`config.mk`:
```
export PLATFORM = ihp-sg13g2
export DESIGN_NAME = led_blink_arbiter
export DESIGN_NICKNAME = d
export VERILOG_FILES = /design/src/rtl/led_arb_pkg.sv /design/src/rtl/led_tick_gen.sv /design/src/rtl/led_blink_arbiter.sv
export SDC_FILE = /design/constraint.sdc
export NUM_CORES = 1
export LEC_CHECK = 0
export ABC_AREA = 1
export BUFFER_PORTS_ARGS = -buffer_cell sg13g2_buf_2
export CAP_MARGIN = 20
export CORE_ASPECT_RATIO = 0.75
export CORE_UTILIZATION = 52
export CTS_CLUSTER_DIAMETER = 50
export CTS_CLUSTER_SIZE = 5
export DETAILED_ROUTE_END_ITERATION = 10
export HOLD_SLACK_MARGIN = 0.05
export PLACE_DENSITY = 0.86
export SYNTH_ARGS = -nofsm -noshare
export SYNTH_HDL_FRONTEND = slang
export SYNTH_SLANG_ARGS = --single-unit
```
`constraint.sdc`:
```
create_clock -name clk -period 1.8 [get_ports clk]
set_input_delay 0.18 -clock clk [delete_from_list [all_inputs] [get_ports clk]]
set_output_delay 0.18 -clock clk [all_outputs]
set_load 0.01 [all_outputs]
```
`src/rtl/led_arb_pkg.sv`:
```
// Shared types, widths and the round-robin pick helper for the LED blink arbiter.
package led_arb_pkg;

  typedef enum logic [1:0] {IDLE, ON, OFF, GAP} state_t;

  localparam int TICK_W  = 8;
  localparam int CNT_W   = 8;
  localparam int MAX_REQ = 8;

  // One-hot grant for the first valid index at or after (ptr+1) mod n.
  // Scanning from the far end lets the nearest candidate overwrite the rest.
  function automatic logic [MAX_REQ-1:0] rr_pick(input logic [MAX_REQ-1:0] valid,
                                                 input logic [2:0]         ptr,
                                                 input int                 n);
    logic [MAX_REQ-1:0] g;
    int idx;
    g = '0;
    for (int k = n; k >= 1; k--) begin
      idx = (int'(ptr) + k) % n;
      if (valid[idx]) g = MAX_REQ'(1) << idx;
    end
    return g;
  endfunction

endpackage

```
`src/rtl/led_tick_gen.sv`:
```
// Prescaler: counts 0..TICK_DIV-1 and flags a tick on the last count; clear restarts the phase.
module led_tick_gen #(
  parameter int TICK_DIV = 1000000
) (
  input  logic clk,
  input  logic rst_n,
  input  logic clear,
  output logic tick
);

  localparam int W = $clog2(TICK_DIV);

  logic [W-1:0] cnt;

  assign tick = (cnt == W'(TICK_DIV - 1));

  always_ff @(posedge clk) begin
    if (!rst_n || clear) cnt <= '0;
    else if (tick)       cnt <= '0;
    else                 cnt <= cnt + W'(1);
  end

endmodule

```
`src/rtl/led_blink_arbiter.sv`:
```
// Round-robin sharing of one LED between NUM_REQ blink-burst requesters.
// Optional idle heartbeat is enabled by defining LED_ARB_HEARTBEAT_EN.
module led_blink_arbiter
  import led_arb_pkg::*;
#(
  parameter int NUM_REQ   = 4,
  parameter int TICK_DIV  = 1000000,
  parameter int GAP_TICKS = 16,
  parameter int HB_TICKS  = 64
) (
  input  logic                       clk,
  input  logic                       rst_n,
  input  logic [NUM_REQ-1:0]         req_valid,
  output logic [NUM_REQ-1:0]         req_ready,
  input  logic [NUM_REQ*8-1:0]       req_half,
  input  logic [NUM_REQ*8-1:0]       req_count,
  output logic [NUM_REQ-1:0]         done,
  output logic                       busy,
  output logic [$clog2(NUM_REQ)-1:0] grant_id,
  output logic                       led
);

  localparam int ID_W = $clog2(NUM_REQ);

  if (NUM_REQ < 2 || NUM_REQ > MAX_REQ) begin : g_bad_num_req
    $error("NUM_REQ out of range");
  end
  if (TICK_DIV < 2 || HB_TICKS < 1) begin : g_bad_timing
    $error("TICK_DIV or HB_TICKS out of range");
  end

  state_t             state, state_nx;
  logic [TICK_W-1:0]  half_q, tick_cnt, sel_half;
  logic [CNT_W-1:0]   remain, sel_count;
  logic [MAX_REQ-1:0] pick_w;
  logic [NUM_REQ-1:0] pick, done_q;
  logic [ID_W-1:0]    pick_id;
  logic               tick, hs, phase_end, gap_end, end_off;

  led_tick_gen #(.TICK_DIV(TICK_DIV)) u_tick (
    .clk   (clk),
    .rst_n (rst_n),
    .clear (state_nx != state),
    .tick  (tick)
  );

  assign pick_w = rr_pick(MAX_REQ'(req_valid), 3'(grant_id), NUM_REQ);
  assign pick   = pick_w[NUM_REQ-1:0];

  always_comb begin
    pick_id = '0;
    for (int i = 0; i < NUM_REQ; i++)
      if (pick[i]) pick_id = ID_W'(i);
  end

  assign sel_half  = req_half[int'(pick_id)*8 +: 8];
  assign sel_count = req_count[int'(pick_id)*8 +: 8];
  assign req_ready = (state == IDLE) ? pick : '0;
  assign hs        = (state == IDLE) && (|pick);

  always_comb begin
    state_nx  = state;
    end_off   = 1'b0;
    phase_end = tick && (tick_cnt == half_q - TICK_W'(1));
    gap_end   = tick && (tick_cnt == TICK_W'(GAP_TICKS - 1));
    case (state)
      IDLE: if (hs && sel_count != '0) state_nx = ON;
      ON:   if (phase_end) state_nx = OFF;
      OFF:
        if (phase_end) begin
          if (remain == CNT_W'(1)) begin
            end_off  = 1'b1;
            state_nx = (GAP_TICKS == 0) ? IDLE : GAP;
          end else begin
            state_nx = ON;
          end
        end
      GAP:  if (gap_end) state_nx = IDLE;
      default: state_nx = IDLE;
    endcase
  end

  always_ff @(posedge clk) begin
    if (!rst_n) begin
      state    <= IDLE;
      grant_id <= '0;
      half_q   <= TICK_W'(1);
      remain   <= '0;
      tick_cnt <= '0;
      done_q   <= '0;
    end else begin
      state  <= state_nx;
      done_q <= '0;
      if (hs) begin
        grant_id <= pick_id;
        half_q   <= (sel_half == '0) ? TICK_W'(1) : sel_half;
        remain   <= sel_count;
        // Zero-length bursts complete immediately, without touching the LED.
        if (sel_count == '0) done_q <= pick;
      end
      if (state == OFF && phase_end) remain <= remain - CNT_W'(1);
      if (state_nx != state)               tick_cnt <= '0;
      else if (tick && state != IDLE)      tick_cnt <= tick_cnt + TICK_W'(1);
    end
  end

  assign done = done_q | (end_off ? (NUM_REQ'(1) << grant_id) : '0);
  assign busy = (state != IDLE);

`ifdef LED_ARB_HEARTBEAT_EN
  logic [TICK_W-1:0] hb_cnt;
  logic              hb_led;

  // Heartbeat phase only advances while idle and unrequested, so it resumes where it left off.
  always_ff @(posedge clk) begin
    if (!rst_n) begin
      hb_cnt <= '0;
      hb_led <= 1'b0;
    end else if (state == IDLE && !(|req_valid) && tick) begin
      if (hb_cnt == TICK_W'(HB_TICKS - 1)) begin
        hb_cnt <= '0;
        hb_led <= ~hb_led;
      end else begin
        hb_cnt <= hb_cnt + TICK_W'(1);
      end
    end
  end

  assign led = (state == ON) || (state == IDLE && hb_led && !(|req_valid));
`else
  assign led = (state == ON);
`endif

endmodule
```
Word level (Yosys, flattened, before mapping)
Cells that the tools add are included.
{"block": "op_classes", "n_eq_ne": 8, "shifts": 7, "order_cmp": 4, "reduce_logical": 22, "addsub": 8, "muxes": 33, "bitwise": 6}
{"operator": "$shl 1x32->4 const A", "count": 4}
{"operator": "$shiftx 32x6->8", "count": 2}
{"operator": "$mux 4", "count": 6}
{"operator": "$mux 8", "count": 3}
{"operator": "$add 20x1->20 const B", "count": 1}
{"operator": "$eq 20x20->1 const B", "count": 1}
{"operator": "$lt 3x5->1 const B", "count": 4}
{"operator": "$logic_not 8->1", "count": 2}
{"operator": "$sub 8x1->8 const B", "count": 2}
{"operator": "$mux 2", "count": 7}
{"operator": "$bmux 1 s3", "count": 4}
{"operator": "$mux 1", "count": 12}
{"operator": "$reduce_or 2->1", "count": 6}
{"operator": "$add 8x1->8 const B", "count": 1}
{"operator": "$eq 8x1->1 const B", "count": 1}
{"operator": "$eq 8x4->1 const B", "count": 1}
{"operator": "$eq 8x8->1", "count": 1}
{"operator": "$pmux 2 s4", "count": 1}
{"operator": "$reduce_bool 8->1", "count": 1}
{"operator": "$logic_and 1x1->1", "count": 6}
{"operator": "$add 2x1->2 const B", "count": 2}
{"operator": "$add 2x2->2 const B", "count": 2}
{"operator": "$and 1x1->1 const A", "count": 4}
{"operator": "$eq 2x2->1 const B", "count": 2}
{"operator": "other kinds (11)", "count": 12}
{"block": "word_totals", "inputBits": 70, "elab_cells": 95, "reg_bits": 52}

Depth between registers and ports, before layout
{"block": "logic_depth", "depth_word": 21, "mapped_depth": 26, "depth_no_buf": 22}

Hierarchy
A second synthesis with hierarchy kept.
{"block": "unflattened", "cells_unflattened": 515, "area_unflattened_um2": 6562.4}
{"mod": "led_blink_arbiter", "area_per_inst_um2": 4851.4, "cells_per_inst": 406, "seq_area_each_um2": 1567.6, "instances": 1}
{"mod": "led_tick_gen", "area_per_inst_um2": 1711.0, "cells_per_inst": 109, "seq_area_each_um2": 979.8, "instances": 1}

Least setup slack after synthesis
Ideal clock, no wire load.
{"block": "synth_timing", "kind": "register -> register", "from": "register u_tick.cnt[0]", "to": "register u_tick.cnt[19]", "n_path_buf": 0, "path_slack_ns": -0.085, "setup_time_ns": 0.118, "required_time_ns": 1.682, "stages_incl_launch_ff": 21, "arrival_ns": 1.768, "period_less_slack_ns": 1.885, "cell_sequence": "dfrbpq_1 -> nand2_2 -> nor2b_1 -> nand2_2 -> nor2b_2 -> nand2_2 -> nor2b_1 -> nand2_2 -> nor2b_2 -> nand2_2 -> nor2_1 -> nand2_2 -> nor2_2 -> nand2_2 -> nor2_2 -> nand2_2 -> nor2b_1 -> nand2_2 -> nor2_1 -> xnor2_1 -> nor2b_2"}
{"block": "synth_via", "elab_chain_cells": 7, "word_cells_on_any_way": 11, "classes_between": "add/sub: 1; eq/ne: 2; mux: 4; reduce/logical: 4"}
{"item": "from (decl)", "line_no": "led_tick_gen.sv:13", "rtl": "logic [W-1:0] cnt;"}
{"item": "from (signal assigned)", "line_no": "led_tick_gen.sv:20", "rtl": "else cnt <= cnt + W'(1);"}
{"item": "$eq 20x20->1", "line_no": "led_tick_gen.sv:15", "rtl": "assign tick = (cnt == W'(TICK_DIV - 1));"}
{"item": "$logic_and 1x1->1, on equally long branches", "line_no": "led_blink_arbiter.sv:65, led_blink_arbiter.sv:64"}
{"item": "$mux 2, on equally long branches", "line_no": "led_blink_arbiter.sv:78, led_blink_arbiter.sv:68, led_blink_arbiter.sv:70"}
{"item": "$pmux 2 s4", "line_no": "led_blink_arbiter.sv:66", "rtl": "case (state)"}
{"item": "$ne 2x2->1", "line_no": "led_blink_arbiter.sv:43", "rtl": ".clear (state_nx != state),"}
{"item": "$logic_or 1x1->1", "line_no": "led_tick_gen.sv:18", "rtl": "if (!rst_n || clear) cnt <= '0;"}
{"item": "$reduce_or 2->1 (no source line)"}
Parallel ways exist; a longest one is shown, timed or not.
A chain may end at the register's enable or synchronous reset.

Final worst setup path
{"block": "layout_timing", "from": "register u_tick.cnt[0]", "to": "register remain[4]"}
{"block": "layout_via", "elab_chain_cells": 4, "word_cells_on_any_way": 5, "classes_between": "eq/ne: 1; mux: 1; reduce/logical: 3"}
{"item": "$eq 20x20->1 *", "line_no": "led_tick_gen.sv:15"}
{"item": "$logic_and 1x1->1 *", "line_no": "led_blink_arbiter.sv:64", "rtl": "phase_end = tick && (tick_cnt == half_q - TICK_W'(1));"}
{"item": "$logic_and 1x1->1 *", "line_no": "led_blink_arbiter.sv:101", "rtl": "if (state == OFF && phase_end) remain <= remain - CNT_W'(1);"}
{"item": "$mux 8 or $reduce_bool 2->1 (tied branches)"}
{"item": "to (signal assigned)", "line_no": "led_blink_arbiter.sv:97", "rtl": "remain <= sel_count;"}
{"item": "to (signal assigned)", "line_no": "led_blink_arbiter.sv:101"}
{"item": "to (decl)", "line_no": "led_blink_arbiter.sv:34", "rtl": "logic [CNT_W-1:0] remain, sel_count;"}
Mark *: on every way between the ends. The rest lies on a longest branch, timed or not.

==> flow_summary.ini <==
[sta]
maxSlewViolCount = 0
period_needed_ns = 2.23
clock_skew_ns = 0.00935
fin_ws_ns = -0.434
fmax_mhz = 448
drv_fanout = 0
slew-limit-headroom_pct = 89.2
hold_violations = 0
rsz0062_at_grt = yes
period_share_pct = 124
final-setup-viol-count = 55
whs_ns = 0.194
worst_pin_slew_ns = 0.271

[detailed_routing]
drtIter0Drc = 462
wl_per_cell_um = 25.3
ant_nets = 0
vias = 4844
avgViaCountPerCell = 5.97
routed_wl_um = 20500
drc = 0
firstDrtPassIters = 5

[layout]
final_cell_count_no_fill = 812
area_delta_synth_final_pct = 44.8
finalNetCount = 880
insertedDiodeCount = 0
final_layout_size_suffix_gt1_share_pct = 31.8

[synth]
muxShareOfSynthArea_pct = 0.264
synth_area_per_cell_um2 = 13.1
synthXorXnorAreaFrac_pct = 8.67
synth_common_cells = nand2_1 (79), inv_1 (58), dfrbpq_1 (52)
syn_area_um2 = 6870
synth_cell_type_count = 34
synth_ff_type = dfrbpq_1
synth-seq-area-share_pct = 37.1
ys_seq_elements = 52
synthCells = 524
synth_comb_area_leader = simple AND/OR/NAND/NOR gates
yosys_warnings = 1
synth_top_area_share_pct = 37.1
synth-simple-area-share_pct = 33.1
synth_top_area_cell = dfrbpq_1
synth.top_cells.by_area = dfrbpq_1 (37%), nand2_1 (8.4%), xnor2_1 (5.9%)
yosysMostFrequentCell = nand2_1
synth-compound-area-share_pct = 11.8

[worst_setup_path]
cp.arrival_ns = 2.35
crit_type = flip-flop to flip-flop
crit-reg2reg-launch = u_tick.cnt[0]
end_kind = flip-flop
cp-start-kind = flip-flop
ff2ff_path_depth = 18
timing.critical_path.required_ns = 1.92
critical_path.max_fanout = 7
reg2reg_slack_ns = -0.43
regToRegEndpoint = remain[4]

[power_and_ir_drop]
pwr_density_cell_nw_per_um2 = 741
power_switching_mw = 2.95
ir_worst_vdd_mv = 16.9
comb_power_share_pct = 67.3
switching_share_pct = 40.0
p_leak_nw = 249
p_seq_share_pct = 26.4
p_int_mw = 4.42
power_frac_clock_pct = 6.3

[worst_hold_path]
hp-class = input pin to flip-flop
hold_depth = 3
min_from = rst_n
hold_path_end = grant_id[1]

[cts]
cts_tree = built
ctsRootBufferMaster = buf_4
h-tree-depth = 3
clk_pin_slew_ns = 0.05
cts_sinks = 52
clock_path_buffers = 2
insertion_delay_ns = 0.24
cts_made_buffers = 9
holdBufCountCts = 0

[grt]
grt_usage_pct = 10.8
gr-total-overflow = 0
grt_pass1_wl_um = 28200
grt_max_degree = 9
grt_pass1_vias = 4341
antenna_found_initial = 0

[die]
ios = 82
rows = 25
fp.dieW_um = 168
start_util_pct = 55.0
dieArea_um2 = 22600
n_tap_cell = 0
core_area_um2 = 12500
fp.dieH_um = 135

[place]
hpwl_um = 13300
port_buffers = 81
place.gp.congestion = 0.519
place_ws_ns = -0.356
place_inst = 757

[flow_run]
cap_violations = 0

[run_status]
violations = negative setup slack
status = complete, but fails checks
[stage by stage]
stage                      TNS, ns  cell area (µm²)  utilization (%)  total power, mW
final                       -17.35             9940             79.7             7.37
after global routing        -24.25             9940             79.7             7.76
after detailed placement    -11.38             8780             70.4             5.30
after global placement       -3.37             8780             70.4             5.12
after floorplan           -0.00244             7240                -             4.01
after CTS                    -6.39             9510             76.2             6.36
[cell usage in the layout, fill, tap and decap left out, drive strengths merged, types with 4 or more instances in the layout]
cell	instances
nand3	31
tiehi	52
nor3	14
xor2	13
o21ai	35
dfrbpq	52
nand4	4
buf	252
nor2	50
xnor2	28
nor4	5
a22oi	10
nand2b	30
inv	68
nand2	97
nor2b	25
a21oi	35
[layer usage]
metal / routed length [µm] / vias to the layer above / part of all wire (%) / track usage (%)
Metal5: 15 / - / 0.073 / 0
Metal1: - / 2243 / - / -
Metal2: 10700 / 2137 / 52 / 31.6
Metal3: 6880 / 460 / 34 / 13.4
Metal4: 2890 / 4 / 14 / 0.708
[final cells by class]
cell class	count	area, µm²
timing repair buffer	243	2480
sequential	52	2550
clock buffer	9	131
multi-input combinational	388	4000
inverter	64	376
tie	52	377
fill	458	2530
clock inverter	4	21.8
[worst max-delay path by stage]
stage,from,to,slack [ns],depth (start not counted)
3_5_place_dp,grant_id[1],u_tick.cnt[7],-0.36,21
4_1_cts,half_q[0],done[2],-0.26,14
5_1_grt,u_tick.cnt[0],u_tick.cnt[19],-0.56,20
2_1_floorplan,u_tick.cnt[0],u_tick.cnt[19],-0.002,20
6_report,u_tick.cnt[0],remain[4],-0.43,18
3_3_place_gp,grant_id[1],tick_cnt[1],-0.14,22
[power by group through the flow]
stage                     combinational [mW]  clock, mW  sequential, mW
after floorplan                         2.09          0            1.92
after global placement                  3.18          0            1.93
after detailed placement                3.35          0            1.94
after CTS                               3.98      0.455            1.93
after global routing                    5.29      0.511            1.96
final                                   4.96      0.464            1.94
[state kept, by name, summed over array words and instances (netlist names)]
name	flops
u_tick.cnt	20
half_q	8
remain	8
tick_cnt	8
done_q	4
grant_id	2
state	2
[what timing repair did]
action,CTS,global route
resized for setup,64,67
hold endpoints to repair,0,0
pin swaps,29,43
setup endpoints to repair,54,56
setup buffers,33,21
[cells by family after synthesis]
group                     after synthesis
buffers and inverters                  83
AOI/OAI and AO/OA                      84
other                                   1
DFF                                    52
xor gates and xnor gates               41
muxes                                   1
and+or+nand+nor                       262
[critical path: stages (launching register included)]
cell      delay, ns
dfrbpq_1       0.21
nand2_2        0.07
nor2b_1        0.12
nand2_2        0.09
nor2b_2        0.08
nand2_2        0.10
inv_1          0.09
nand3_1        0.20
nor3_2         0.11
nand4_1        0.15
buf_2          0.12
nor2_2         0.07
buf_1          0.09
buf_2          0.08
buf_2          0.09
buf_8          0.08
nor2_2         0.07
a221oi_1       0.20
nor2_1         0.08
(Power assumes the default switching activity.)
